$ cat config.mk
export PLATFORM = asap7
export DESIGN_NAME = seg_display_driver
export DESIGN_NICKNAME = d
export VERILOG_FILES = /design/src/rtl/seg_display_driver.sv
export SDC_FILE = /design/constraint.sdc
export NUM_CORES = 1
export LEC_CHECK = 0
export ABC_AREA = 1
export BUFFER_PORTS_ARGS = -buffer_cell BUFx2_ASAP7_75t_R
export CORE_UTILIZATION = 40
export CORNER = TC
export CTS_BUF_LIST = BUFx2_ASAP7_75t_R BUFx4_ASAP7_75t_R BUFx8_ASAP7_75t_R
export DETAILED_ROUTE_END_ITERATION = 10
export RECOVER_POWER = 100
export SLEW_MARGIN = 30
export SYNTH_ARGS = -nofsm -noshare
export SYNTH_HDL_FRONTEND = slang
export SYNTH_SLANG_ARGS = --single-unit
$ cat constraint.sdc
# times in ps, capacitances in fF
create_clock -name clk -period 340 [get_ports clk]
set_input_delay 68 -clock clk [delete_from_list [all_inputs] [get_ports clk]]
set_output_delay 68 -clock clk [all_outputs]
set_load 0.5 [all_outputs]
$ cat src/rtl/seg_display_driver.sv
// Four-digit multiplexed seven-segment driver for a 12-bit unsigned value.
// Binary-to-BCD uses sequential double dabble; digits are scanned on a refresh timer.
module seg_display_driver #(
    parameter int unsigned REFRESH_DIV = 100000,
    parameter bit          BLANK_LZ    = 1'b1
) (
    input  logic        clk,
    input  logic        reset_n,
    input  logic [11:0] value,
    input  logic        load,
    output logic        busy,
    output logic [3:0]  an,
    output logic [6:0]  seg,
    output logic        dp
);

    localparam int unsigned     CW       = $clog2(REFRESH_DIV);
    localparam logic [CW-1:0]   REF_LAST = CW'(REFRESH_DIV - 1);
    localparam logic [3:0]      LAST_IT  = 4'd11;

    typedef enum logic {
        S_IDLE,
        S_CONV
    } state_t;

    state_t        r_state;
    state_t        w_state_next;
    logic [27:0]   r_shift;
    logic [3:0]    r_cnt;
    logic [15:0]   r_disp;
    logic [CW-1:0] r_refresh;
    logic [1:0]    r_idx;

    logic [27:0]   w_adj;
    logic [27:0]   w_shifted;
    logic          w_last;
    logic [3:0]    w_digit;
    logic [3:0]    w_lz;
    logic          w_blank;

    assign w_last = (r_state == S_CONV) && (r_cnt == LAST_IT);

    always_ff @(posedge clk) begin
        if (!reset_n) begin
            r_state <= S_IDLE;
        end else begin
            r_state <= w_state_next;
        end
    end

    always_comb begin
        w_state_next = r_state;
        case (r_state)
            S_IDLE:  if (load) w_state_next = S_CONV;
            S_CONV:  if (r_cnt == LAST_IT) w_state_next = S_IDLE;
            default: w_state_next = S_IDLE;
        endcase
    end

    // Add-3 correction on the four BCD nibbles sitting above the binary field.
    always_comb begin
        w_adj = r_shift;
        for (int unsigned i = 0; i < 4; i++) begin
            if (r_shift[12 + 4*i +: 4] >= 4'd5) begin
                w_adj[12 + 4*i +: 4] = r_shift[12 + 4*i +: 4] + 4'd3;
            end
        end
        w_shifted = w_adj << 1;
    end

    always_ff @(posedge clk) begin
        if (!reset_n) begin
            r_shift <= '0;
            r_cnt   <= '0;
            r_disp  <= '0;
        end else begin
            case (r_state)
                S_IDLE: begin
                    if (load) begin
                        r_shift <= {16'b0, value};
                        r_cnt   <= '0;
                    end
                end
                S_CONV: begin
                    r_shift <= w_shifted;
                    r_cnt   <= r_cnt + 4'd1;
                    if (w_last) begin
                        r_disp <= w_shifted[27:12];
                    end
                end
                default: ;
            endcase
        end
    end

    always_ff @(posedge clk) begin
        if (!reset_n) begin
            r_refresh <= '0;
            r_idx     <= '0;
        end else if (r_refresh == REF_LAST) begin
            r_refresh <= '0;
            r_idx     <= r_idx + 2'd1;
        end else begin
            r_refresh <= r_refresh + 1'b1;
        end
    end

    assign busy = (r_state == S_CONV);

    always_comb begin
        w_digit = 4'd0;
        case (r_idx)
            2'd0: w_digit = r_disp[3:0];
            2'd1: w_digit = r_disp[7:4];
            2'd2: w_digit = r_disp[11:8];
            2'd3: w_digit = r_disp[15:12];
            default: w_digit = 4'd0;
        endcase
    end

    // A digit is a leading zero only if it and every higher digit are zero.
    always_comb begin
        w_lz    = '0;
        w_lz[3] = (r_disp[15:12] == 4'd0);
        w_lz[2] = w_lz[3] && (r_disp[11:8] == 4'd0);
        w_lz[1] = w_lz[2] && (r_disp[7:4] == 4'd0);
        w_lz[0] = 1'b0;
        w_blank = BLANK_LZ && w_lz[r_idx];
    end

    always_comb begin
        seg = 7'b1111111;
        if (!w_blank) begin
            case (w_digit)
                4'd0: seg = 7'b1000000;
                4'd1: seg = 7'b1111001;
                4'd2: seg = 7'b0100100;
                4'd3: seg = 7'b0110000;
                4'd4: seg = 7'b0011001;
                4'd5: seg = 7'b0010010;
                4'd6: seg = 7'b0000010;
                4'd7: seg = 7'b1111000;
                4'd8: seg = 7'b0000000;
                4'd9: seg = 7'b0010000;
                default: seg = 7'b1111111;
            endcase
        end
    end

    assign an = ~(4'b0001 << r_idx);
    assign dp = 1'b1;

endmodule

# Word-level counts from Yosys, hierarchy flattened
# Memory sizes are Yosys's and may differ from the RTL's.
# Cells that the tools add are included.
totals:
  rom_bits: 112
  memories: 1
  register_bits: 68
classes:
  n_reduce_logical: 9
  n_lt_le_gt_ge: 5
  n_addsub: 7
  shifts: 1
  eq_ne: 6
  muxes: 15
  bitwise: 3
memory_table:
  columns: ["name", "depth", "word_bits", "read_ports", "rd_ports_with_merged_regs", "wr", "line_no", "text"]
  rows:
  - ["(no name shown)", 16, 7, 1, 0, 0, "134", "case (w_digit)"]
op_table:
  columns: ["op", "n"]
  rows:
  - ["$pmux W28 S2", 1]
  - ["$mux W28", 1]
  - ["$add A17 B1 Y17 const B", 1]
  - ["$eq A17 B17 Y1 const B", 1]
  - ["$ge A4 B3 Y1 const B", 4]
  - ["$mux W4", 4]
  - ["$pmux W4 S4", 1]
  - ["$add A4 B2 Y4 const B", 3]
  - ["$logic_not A4 Y1", 3]
  - ["$pmux W4 S2", 1]
  - ["$mux W7", 1]
  - ["$add A4 B1 Y4 const B", 1]
  - ["$eq A2 B2 Y1 const B", 2]
  - ["$eq A4 B4 Y1 const B", 1]
  - ["$not A4 Y4", 1]
  - ["$shl A1 B2 Y4 const A", 1]
  - ["$add A3 B2 Y3 const B", 1]
  - ["$logic_and A1 B1 Y1", 3]
  - ["$lt A2 B3 Y1 const B", 1]
  - ["$mux W1", 3]
  - ["$mux W3", 1]
  - ["$add A2 B1 Y2 const B", 1]
  - ["$bmux W1 S2", 1]
  - ["$eq A2 B1 Y1 const B", 1]
  - ["other kinds (6)", 7]

# Depth between registers and ports, before layout
# Gate-level depths: netlist of run 1.
logic_depth:
  depth_word: 6
  ltp_mapped: 8
  ltp_nobuf: 8

# Worst setup path after synthesis of run 1
# No wires, ideal clock.
synth_path:
  kind: "register to output"
  from: "register r_idx[0]"
  to: "output port seg[0]"
  stages_incl_launch_ff: 9
  required_time_ps: 272.0
  path_slack_ps: 17.9
  arrival_time_ps: 254.1
  path_buffers: 0
  cell_sequence: "DFFHQNx1 NOR2x2 INVx5 OA22x2 NAND2x2 INVx4 NAND2x2 AOI21x1 OAI21x1"
synth_via:
  elab_chain_cells: 4
  word_cells_on_any_way: 9
synth_lines:
  columns: ["element", "line_no", "text"]
  rows:
  - ["from (decl)", "32", "logic [1:0] r_idx;"]
  - ["from (signal assigned)", "102", "r_idx <= r_idx + 2'd1;"]
  - ["$eq A2 B2 Y1 (tied with other cells)", "112", "case (r_idx)"]
  - ["$pmux W4 S4", "112", null]
  - ["$mem_v2 Z16 W7", null, null]
  - ["$mux W7 (*)", "133", "if (!w_blank) begin"]
  - ["to (decl)", "13", "output logic [6:0] seg,"]
# Every way passes the cells marked *; elsewhere a longest branch is shown, timed or not. The select of a mux whose other input is x is not followed.

# Final worst setup path of run 1
layout_path:
  from: "register r_idx[0]"
  to: "output port seg[1]"
# Same word-level chain as after synthesis.

==> flow_summary_export.csv, run 1 <==
group,metric,value,unit
floorplanning,floorplan.die.width,13.4,microns
sta,period_needed,390,ps
yosys,synthesis.nets,433,
outcome,status,"complete, but fails checks",
route,wirelength,869,microns
clock_tree,clkSlewWorstSetupHoldPaths,21,ps
yosys,seq_area_frac_synth,38.2,%
worst_setup_path,reg2reg_from,"r_cnt[0]",
floorplanning,floorplan.die.height,13.4,microns
pwr,clock_power_share,35.5,%
worst_setup_path,required,272,ps
pwr,total_leakage_power,54.6,nW
floorplanning,initial_core_util,41.3,%
yosys,synth.lib_cells_used.distinct,32,
yosys,compound_gate_portion_of_the_synthesized_area,25.1,%
clock_tree,number_of_buffers_inserted_during_clock_tree_synthesis,9,
sta,grt_setup_unrepaired,"true",
clock_tree,clk-insertion-delay-late,61,ps
pwr,total_switching_power,0.0972,mW
floorplanning,floorplan.die_area,179,sq um
cells_and_area,area_growth,11.5,%
pwr,p_seq_share,57.9,%
yosys,syn-mean-instance-area,0.124,sq um
yosys,synth_comb_area_leader,"compound AO/OA/AOI/OAI gates",
clock_tree,tritoncts,"done",
cells_and_area,layout-drive-gt1-share,26.6,%
placed_design,dp_hpwl,635,microns
clock_tree,hold_buffers,0,
floorplanning,fp.coreArea,126,sq um
sta,finalSetupViolations,8,
route,drtIter0Drc,72,
worst_setup_path,regToRegEndpoint,"r_disp[2]",
yosys,xor_xnor_share_of_the_synthesized_area,3.09,%
cells_and_area,post-route-util,46.1,%
pwr,share_comb_of_total_power,6.6,%
cells_and_area,antenna-diode-count,0,
sta,finalMaxSlewViolations,0,
global_routing,first_pass_grt_wire_length,1500,microns
worst_setup_path,critPathArrivalTime,322,ps
min_path,worst_hold_startpoint,"load",
worst_setup_path,rrSetupSlack,50,ps
global_routing,number_of_global_route_vias_before_repair,3328,
sta,fin_ws,-50.2,ps
min_path,hold_path_end,"r_shift[26]",
worst_setup_path,critical_path_class,"flip-flop to primary output",
min_path,hold_path_class,"input port to flip-flop",
yosys,synth.cell_area,51.9,sq um
sta,period_share,115,%
worst_setup_path,timing.critical_path.from_type,"flip-flop",
min_path,holdPathStages,3,
placed_design,gpl.final_weighted_congestion,0.518,
run,max_cap_viol_count,0,
yosys,count_of_state_elements_after_synthesis,68,
route,routed-via-count,3389,
pwr,cellInternalPower,0.322,mW
pwr,switching_share,23.2,%
route,route.detailed.vias_per_inst,6.28,
yosys,yosys.area_share.simple,24.7,%
sta,pin_slew_with_the_least_headroom_to_its_limit,153,ps
route,drt.antenna.violating_nets,0,
global_routing,grt_usage,6.43,%
route,drc_viols,0,
pwr,power_dens_cells,7250,mW/mm^2
route,drtPass1Iterations,4,
global_routing,grt_max_degree,31,
pwr,ir_drop,2.21,mV
worst_setup_path,crit_path_max_fanout,6,
sta,timing_hold_violations_final,0,
floorplanning,top_level_ports,28,
placed_design,port_buffers,26,
cells_and_area,fin_nets,468,
clock_tree,clockRootBuffer,"BUFx4_ASAP7_75t_R",
yosys,total_of_warnings_raised_by_yosys,1,
worst_setup_path,end_kind,"primary output",
sta,worst_max_slew_margin_expressed_relative_to_the_limit,52.2,%
yosys,netlist_instances,418,
clock_tree,htree_levels,3,
pwr,total_power_of_the_final_layout,0.419,mW
yosys,post_synthesis_share_of_cell_area_spent_on_full_adders_half_adders_and_majority_gates,0,%
cells_and_area,layoutNonFillerInstCount,540,
worst_setup_path,rr_worst_depth,6,
clock_tree,clock_tree.buffer_depth,2,
sta,fin_skew,3.73,ps
sta,achievable-frequency,2.56,GHz
global_routing,sum_of_overflow_across_all_layers_after_global_routing,0,
outcome,violations,"setup timing",
route,detail_route.wl_per_cell,1.61,microns
clock_tree,cts_sinks,68,
placed_design,dp_cells,519,
floorplanning,std_cell_rows,41,
## cells in the final DEF (no fill, tap or decap), types with 2 or more instances in the layout
master                Yosys  routed
NOR2x1_ASAP7_75t_R       23      23
OAI21x1_ASAP7_75t_R      15      15
AND3x1_ASAP7_75t_R       21      21
AOI211x1_ASAP7_75t_R      2       2
OR3x1_ASAP7_75t_R         7       7
NAND2x2_ASAP7_75t_R       5       5
INVx5_ASAP7_75t_R         1       2
NAND2x1_ASAP7_75t_R      34      34
BUFx4_ASAP7_75t_R         0       9
AND2x2_ASAP7_75t_R       30      30
AO22x1_ASAP7_75t_R       32      32
OA21x2_ASAP7_75t_R       12      12
OAI22x1_ASAP7_75t_R       5       5
NAND3x1_ASAP7_75t_R       5       5
BUFx2_ASAP7_75t_R        13      27
AO21x1_ASAP7_75t_R       25      25
BUFx6f_ASAP7_75t_R        0       2
NOR3x1_ASAP7_75t_R        2       2
AOI21x1_ASAP7_75t_R      12      12
OA22x2_ASAP7_75t_R        4       4
NOR2x2_ASAP7_75t_R        2       2
INVx2_ASAP7_75t_R         0       2
AO32x1_ASAP7_75t_R        3       3
AND4x1_ASAP7_75t_R        4       4
BUFx3_ASAP7_75t_R         0      12
DFFHQNx1_ASAP7_75t_R     68      68
INVx1_ASAP7_75t_R        75      75
XOR2x2_ASAP7_75t_R        9       9
## metrics by stage
| stage | cell area (sq um) | setup TNS (ps) | hold WS [ps] | worst slack, ps |
|---|---|---|---|---|
| final | 57.9 | -327 | 40.2 | -50.2 |
| after CTS | 57.8 | -336 | 38.3 | -53.8 |
| after global placement | 55.8 | 0 | 53.1 | 13.7 |
| after detailed placement | 55.8 | 0 | 53.4 | 9.10 |
| after floorplan | 51.9 | 0 | 49.9 | 17.9 |
| after global routing | 57.9 | -448 | 36.8 | -65.3 |
## cells in the mapped netlist
library cell           n  share of area, %
AOI21x1_ASAP7_75t_R   12               2.7
XNOR2x2_ASAP7_75t_R    1              0.31
DFFHQNx1_ASAP7_75t_R  68                38
AO32x1_ASAP7_75t_R     3              0.67
NOR2x2_ASAP7_75t_R     2              0.56
AND2x2_ASAP7_75t_R    30               5.1
NAND2x2_ASAP7_75t_R    5               1.4
NOR2x1_ASAP7_75t_R    23               3.9
NAND3x1_ASAP7_75t_R    5               1.5
INVx5_ASAP7_75t_R      1              0.20
AOI22x1_ASAP7_75t_R    1              0.28
OR2x2_ASAP7_75t_R      1              0.17
AO21x1_ASAP7_75t_R    25               4.2
TIEHIx1_ASAP7_75t_R    1             0.084
OAI21x1_ASAP7_75t_R   15               3.4
AOI211x1_ASAP7_75t_R   2              0.67
NOR3x1_ASAP7_75t_R     2              0.62
NAND2x1_ASAP7_75t_R   34               5.7
OR4x1_ASAP7_75t_R      1              0.20
INVx1_ASAP7_75t_R     75               6.3
OA21x2_ASAP7_75t_R    12               2.4
OAI22x1_ASAP7_75t_R    5               1.4
AND3x1_ASAP7_75t_R    21               3.5
OA211x2_ASAP7_75t_R    1              0.22
AO22x1_ASAP7_75t_R    32               8.1
INVx3_ASAP7_75t_R      1              0.14
AND4x1_ASAP7_75t_R     4              0.79
BUFx2_ASAP7_75t_R     13               1.8
INVx4_ASAP7_75t_R      2              0.34
OR3x1_ASAP7_75t_R      7               1.2
XOR2x2_ASAP7_75t_R     9               2.8
OA22x2_ASAP7_75t_R     4               1.1
## area by class of cell
cell class	instances	area (sq um)
clock buffer	14	1.39
clock inverter	2	0.117
fill	659	67.7
inverter	79	3.65
multi-input combinational	257	27.4
sequential	68	19.8
tap	82	2.39
tie	1	0.0437
timing repair buffer	37	3.02
## flip-flops by register name (all words and copies together) (netlist names)
register   flops
r_idx          2
r_disp        16
r_refresh     17
r_cnt          4
r_shift       28
busy           1
## how the worst max path moves through the flow
stage	cells past startpoint	to	slack, ps	from
4_1_cts	10	seg[4]	-54	r_idx[1]
3_3_place_gp	10	seg[1]	14	r_idx[0]
3_5_place_dp	10	seg[1]	9	r_idx[0]
6_report	10	seg[1]	-50	r_idx[0]
2_1_floorplan	8	seg[0]	18	r_idx[0]
5_1_grt	10	seg[0]	-65	r_idx[0]
## power groups by stage
stage / Sequential (mW) / Clock (mW) / Combinational, mW
after floorplan: 0.252 / 0 / 0.0224
after global placement: 0.252 / 0 / 0.0279
after detailed placement: 0.252 / 0 / 0.0281
after CTS: 0.243 / 0.153 / 0.0282
after global routing: 0.243 / 0.161 / 0.0295
final: 0.243 / 0.149 / 0.0276
## layer usage
metal	vias to the layer above	GRT usage (%)	wire, microns
M7	-	0	0
M6	0	0	0
M5	0	2.75	26
M4	22	1.49	49
M3	108	12.3	409
M2	1818	14.9	384
M1	1441	-	-
## logic make-up (layout without fill, tap and decap cells)
kind of cell / count (synthesis) / count (layout)
AOI/OAI and AO/OA: 112 / 112
xor gates and xnor gates: 10 / 10
buffers and inverters: 92 / 132
DFF: 68 / 68
other: 1 / 1
and+or+nand+nor: 135 / 135
## worst max-delay path, cell delays in order (launching register included)
cell and delay (ps):
DFFHQNx1_ASAP7_75t_R 56, BUFx6f_ASAP7_75t_R 26, INVx5_ASAP7_75t_R 9, NAND2x2_ASAP7_75t_R 17, OA22x2_ASAP7_75t_R 30, NAND2x2_ASAP7_75t_R 16
INVx4_ASAP7_75t_R 12, NAND2x2_ASAP7_75t_R 9, AOI21x1_ASAP7_75t_R 40, OAI21x1_ASAP7_75t_R 21, BUFx3_ASAP7_75t_R 22
## timing repair
item                                    CTS  global route
setup buffers                             4             1
pin swaps                                 6             6
gates resized for setup                  10             1
endpoints found under the setup margin    7             7
No activity file was read; power rests on OpenSTA's default activity.
==> run 2: changes to the inputs <==
--- a/config.mk
+++ b/config.mk
@@ -12,6 +12,7 @@
 export CTS_BUF_LIST = BUFx2_ASAP7_75t_R BUFx4_ASAP7_75t_R BUFx8_ASAP7_75t_R
 export DETAILED_ROUTE_END_ITERATION = 10
 export RECOVER_POWER = 100
+export SKIP_CTS_REPAIR_TIMING = 1
 export SLEW_MARGIN = 30
 export SYNTH_ARGS = -nofsm -noshare
 export SYNTH_HDL_FRONTEND = slang
==> flow_summary_export.csv, run 2 (synthesis gave the netlist of run 1 again) <==
group,metric,value,unit
global_routing,grt_max_degree,31,
floorplanning,std_cell_rows,41,
clock_tree,htree_levels,3,
clock_tree,number_of_buffers_inserted_during_clock_tree_synthesis,9,
route,top_layer_used,"M5",
floorplanning,floorplan.die_area,179,sq um
cells_and_area,largest-register,"r_shift",
sta,grt_setup_unrepaired,"true",
sta,fin_hold_ws,40.3,ps
worst_setup_path,slowest_stage,"DFFHQNx1_ASAP7_75t_R",
sta,finalSetupTns,-318,ps
cells_and_area,layout-drive-gt1-share,27.0,%
pwr,total_leakage_power,55.4,nW
global_routing,sum_of_overflow_across_all_layers_after_global_routing,0,
min_path,hold_path_class,"input port to flip-flop",
pwr,share_comb_of_total_power,6.6,%
route,drc_viols,0,
worst_setup_path,timing.critical_path.from_type,"flip-flop",
cells_and_area,final_cell_mix,"INVx1_ASAP7_75t_R, DFFHQNx1_ASAP7_75t_R, NAND2x1_ASAP7_75t_R",
sta,finalSetupViolations,8,
pwr,switching_share,23.3,%
sta,achievable-frequency,2.57,GHz
pwr,power_dens_cells,7210,mW/mm^2
sta,pin_slew_with_the_least_headroom_to_its_limit,154,ps
route,wirelength_m2,389,microns
route,routed-wl-m4,48,microns
sta,fin_skew,3.86,ps
cells_and_area,fin_nets,469,
worst_setup_path,critical_path.most_common_cell,"NAND2x2_ASAP7_75t_R",
placed_design,dp_hpwl,635,microns
placed_design,port_buffers,26,
floorplanning,initial_core_util,41.3,%
route,detail_route.wl_per_cell,1.62,microns
global_routing,first_pass_grt_wire_length,1490,microns
cells_and_area,largestRegisters,"r_shift: 28 flops, r_refresh: 17 flops, r_disp: 16 flops",
route,drt.antenna.violating_nets,0,
clock_tree,clkSlewWorstSetupHoldPaths,22,ps
route,wirelength,874,microns
cells_and_area,layout.cells.most_common,"INVx1_ASAP7_75t_R",
outcome,status,"complete, but fails checks",
route,routed-via-count,3415,
placed_design,gpl.final_weighted_congestion,0.518,
pwr,clock_power_share,35.6,%
route,drtPass1Iterations,3,
worst_setup_path,critical_path_class,"flip-flop to primary output",
cells_and_area,antenna-diode-count,0,
worst_setup_path,cp.buffers_inverters,4,
sta,fin_ws,-49.8,ps
sta,timing_hold_violations_final,0,
run,max_cap_viol_count,0,
worst_setup_path,required,272,ps
floorplanning,floorplan.die.height,13.4,microns
sta,period_share,115,%
clock_tree,tritoncts,"done",
floorplanning,floorplan.die.width,13.4,microns
floorplanning,fp.coreArea,126,sq um
pwr,total_switching_power,0.0977,mW
outcome,violations,"setup timing",
route,wl_m3,411,microns
worst_setup_path,crit_chain,"BUFx6f -> NOR2x2 -> INVx5 -> OA22x2 -> NAND2x2 -> INVx4 -> NAND2x2 -> AOI21x1 -> NAND2x1 -> BUFx3",
cells_and_area,largest_register_ffs,28,
sta,period_needed,390,ps
clock_tree,clock_tree.buffer_depth,2,
sta,finalMaxSlewViolations,0,
worst_setup_path,critPathTopFamily,"simple AND/OR/NAND/NOR gates",
global_routing,grt_usage,6.39,%
route,route.detailed.vias_per_inst,6.31,
clock_tree,clk-insertion-delay-late,61,ps
pwr,cellInternalPower,0.322,mW
pwr,ir_drop,2.21,mV
cells_and_area,area_growth,12.1,%
global_routing,number_of_global_route_vias_before_repair,3291,
pwr,p_seq_share,57.8,%
pwr,total_power_of_the_final_layout,0.420,mW
clock_tree,clockRootBuffer,"BUFx4_ASAP7_75t_R",
worst_setup_path,end_kind,"primary output",
route,drtIter0Drc,75,
cells_and_area,post-route-util,46.4,%
sta,worst_max_slew_margin_expressed_relative_to_the_limit,52.0,%
worst_setup_path,critPathArrivalTime,322,ps
worst_setup_path,largest_stage_delay_on_the_critical_path,54,ps
worst_setup_path,crit_path_max_fanout,6,
clock_tree,cts_sinks,68,
floorplanning,top_level_ports,28,
## run 2: final timing paths
path | end | slack (ps) | start | cells after the start
max reg2reg | r_disp[2] | 50 | r_cnt[0] | 6
min reg2reg | r_refresh[9] | 53 | r_refresh[9] | 1
max | seg[4] | -50 | r_idx[0] | 10
min | r_shift[26] | 40 | load | 3
## run 2: layer usage
| metal | GRT usage, % | vias up |
|---|---|---|
| M1 | - | 1443 |
| M2 | 15.0 | 1838 |
| M3 | 12.1 | 112 |
| M4 | 1.49 | 22 |
| M5 | 2.75 | 0 |
| M6 | 0 | 0 |
| M7 | 0 | - |
## run 2: cell type report
type	instances	area [sq um]
sequential	68	19.8
clock buffer	14	1.39
fill	661	67.3
inverter	79	3.65
tap	82	2.39
timing repair buffer	38	3.22
multi-input combinational	257	27.6
clock inverter	2	0.117
tie	1	0.0437
## run 2: per-stage QoR
stage / cells / setup slack (ps) / instance area (sq um)
floorplan: 418 / 17.9 / 51.9
CTS: 535 / -61.3 / 57.3
finish: 541 / -49.8 / 58.2
detailed placement: 519 / 9.10 / 55.8
global route: 541 / -65.5 / 58.2
global placement: 519 / 13.7 / 55.8
## run 2: worst min-delay path, cell delays in order
cell and delay (ps):
BUFx2_ASAP7_75t_R 19, OR3x1_ASAP7_75t_R 19, AOI21x1_ASAP7_75t_R 9
## run 2: power by group through the flow
stage	sequential, mW	clock, mW	combinational (mW)
finish	0.243	0.150	0.0276
global route	0.243	0.161	0.0295
CTS	0.243	0.153	0.0282
detailed placement	0.252	0	0.0281
global placement	0.252	0	0.0279
floorplan	0.252	0	0.0224
==> run 3: changes to the inputs <==
--- a/config.mk
+++ b/config.mk
@@ -11,6 +11,7 @@
 export CORNER = TC
 export CTS_BUF_LIST = BUFx2_ASAP7_75t_R BUFx4_ASAP7_75t_R BUFx8_ASAP7_75t_R
 export DETAILED_ROUTE_END_ITERATION = 10
+export GPL_TIMING_DRIVEN = 0
 export RECOVER_POWER = 100
 export SKIP_CTS_REPAIR_TIMING = 1
 export SLEW_MARGIN = 30
==> flow_summary_export.csv, run 3 (synthesis gave the netlist of run 1 again) <==
group,metric,value,unit
outcome,status,"complete, but fails checks",
outcome,violations,"setup timing",
worst_setup_path,regToRegEndpoint,"r_refresh[12]",
cells_and_area,antenna-diode-count,0,
floorplanning,initial_core_util,41.3,%
worst_setup_path,rrSetupSlack,64,ps
route,wirelength_m2,417,microns
placed_design,dp_hpwl,689,microns
route,routed-wl-m4,46,microns
placed_design,placement.setup.worst_slack,-21.7,ps
worst_setup_path,cp-endpoint,"seg[4]",
clock_tree,clk-insertion-delay-late,63,ps
floorplanning,floorplan.die.width,13.4,microns
cells_and_area,fillers,658,
sta,finalSetupTns,-456,ps
sta,grt_setup_unrepaired,"true",
route,route.detailed.vias_per_inst,6.42,
global_routing,first_pass_grt_wire_length,1480,microns
global_routing,grt_usage,6.47,%
cells_and_area,largest-register,"r_shift",
global_routing,grt_max_degree,11,
worst_setup_path,required,272,ps
placed_design,dp_cells,526,
cells_and_area,seq_area,19.9,sq um
cells_and_area,multi_input_comb_area,27.5,sq um
run,max_cap_viol_count,0,
cells_and_area,largest_register_ffs,28,
sta,period_share,121,%
worst_setup_path,end_kind,"primary output",
cells_and_area,layout-drive-gt1-share,28.6,%
cells_and_area,area_growth,13.7,%
min_path,hold_path_class,"input port to flip-flop",
worst_setup_path,rr_worst_depth,6,
sta,period_needed,411,ps
route,drt.antenna.violating_nets,0,
clock_tree,cts_sinks,68,
placed_design,port_buffers,26,
worst_setup_path,reg2reg_from,"r_refresh[0]",
placed_design,gpl.final_weighted_congestion,0.522,
clock_tree,tritoncts,"done",
clock_tree,clkSlewWorstSetupHoldPaths,23,ps
route,routed-via-count,3529,
route,detail_route.wl_per_cell,1.66,microns
sta,finalMaxSlewViolations,0,
global_routing,sum_of_overflow_across_all_layers_after_global_routing,0,
cells_and_area,layout.cells.most_common,"INVx1_ASAP7_75t_R",
sta,pin_slew_with_the_least_headroom_to_its_limit,112,ps
sta,finalSetupViolations,7,
cells_and_area,final_cell_mix,"INVx1_ASAP7_75t_R, DFFHQNx1_ASAP7_75t_R, BUFx2_ASAP7_75t_R, NAND2x1_ASAP7_75t_R, AO22x1_ASAP7_75t_R",
floorplanning,floorplan.die.height,13.4,microns
worst_setup_path,critPathArrivalTime,343,ps
worst_setup_path,crit_path_max_fanout,6,
pwr,ir_drop,2.11,mV
clock_tree,number_of_buffers_inserted_during_clock_tree_synthesis,9,
floorplanning,fp.coreArea,126,sq um
floorplanning,std_cell_rows,41,
cells_and_area,fin_nets,479,
cells_and_area,largestRegisters,"r_shift: 28 flops, r_refresh: 17 flops, r_disp: 16 flops",
pwr,power_dens_cells,7480,mW/mm^2
worst_setup_path,critical_path_class,"flip-flop to primary output",
global_routing,number_of_global_route_vias_before_repair,3352,
pwr,total_power_of_the_final_layout,0.441,mW
sta,fin_skew,4.17,ps
floorplanning,floorplan.die_area,179,sq um
pwr,total_leakage_power,56.4,nW
clock_tree,clockRootBuffer,"BUFx4_ASAP7_75t_R",
clock_tree,htree_levels,3,
sta,timing_hold_violations_final,0,
route,drc_viols,0,
worst_setup_path,timing.critical_path.from,"r_idx[1]",
route,wl_m3,421,microns
sta,worst_max_slew_margin_expressed_relative_to_the_limit,65.1,%
sta,fin_hold_ws,42.0,ps
worst_setup_path,timing.critical_path.from_type,"flip-flop",
route,drtIter0Drc,51,
floorplanning,top_level_ports,28,
route,wirelength,911,microns
clock_tree,clock_tree.buffer_depth,2,
sta,fin_ws,-70.6,ps
cells_and_area,layoutNonFillerInstCount,550,
route,drtPass1Iterations,2,
sta,achievable-frequency,2.44,GHz
## run 3: power by group
group          leakage (nW)  internal, mW  switching [mW]
logic                  39.2        0.0127          0.0165
clock network          2.15        0.0901          0.0791
registers              15.1         0.240         0.00249
## run 3: layer usage
| metal | GRT usage (%) | part of all wire, % | up-vias |
|---|---|---|---|
| M1 | - | - | 1462 |
| M2 | 15.1 | 46 | 1916 |
| M3 | 12.2 | 46 | 126 |
| M4 | 1.72 | 5.0 | 25 |
| M5 | 2.72 | 2.7 | 0 |
| M6 | 0 | 0 | 0 |
| M7 | 0 | 0 | - |
## run 3: area by class of cell
type | instances | share of cell area (%)
well taps | 82 | 4.05
clock inverters | 1 | 0.0988
tie cells | 1 | 0.0741
flip-flops and latches | 68 | 33.7
multi-input cells | 257 | 46.6
plain buffers | 13 | 1.61
clock buffers | 14 | 2.87
repair buffers | 35 | 4.89
inverters | 79 | 6.15
## run 3: worst min path at each step
stage | slack (ps) | cells past startpoint | to | start
2_1_floorplan | 50 | 1 | r_disp[0] | r_disp[0]
3_3_place_gp | 54 | 1 | r_refresh[9] | r_refresh[9]
3_5_place_dp | 53 | 1 | r_refresh[9] | r_refresh[9]
4_1_cts | 39 | 3 | r_shift[26] | load
5_1_grt | 38 | 3 | r_shift[0] | value[0]
6_report | 42 | 3 | r_shift[26] | load
## run 3: worst max-delay path, cell delays in order (launching register included)
cell	delay, ps
DFFHQNx2_ASAP7_75t_R	85
NOR2x2_ASAP7_75t_R	26
INVx5_ASAP7_75t_R	12
OA22x2_ASAP7_75t_R	29
NAND2x2_ASAP7_75t_R	21
INVx4_ASAP7_75t_R	11
NAND2x2_ASAP7_75t_R	12
AOI21x1_ASAP7_75t_R	33
NAND2x1_ASAP7_75t_R	25
BUFx3_ASAP7_75t_R	20
## run 3: metrics by stage
stage / utilization (%) / area (sq um)
final: 47.0 / 59.0
after global routing: 47.0 / 59.0
after CTS: 46.1 / 57.9
after detailed placement: 44.8 / 56.2
after global placement: 44.8 / 56.2
after floorplan: - / 51.9
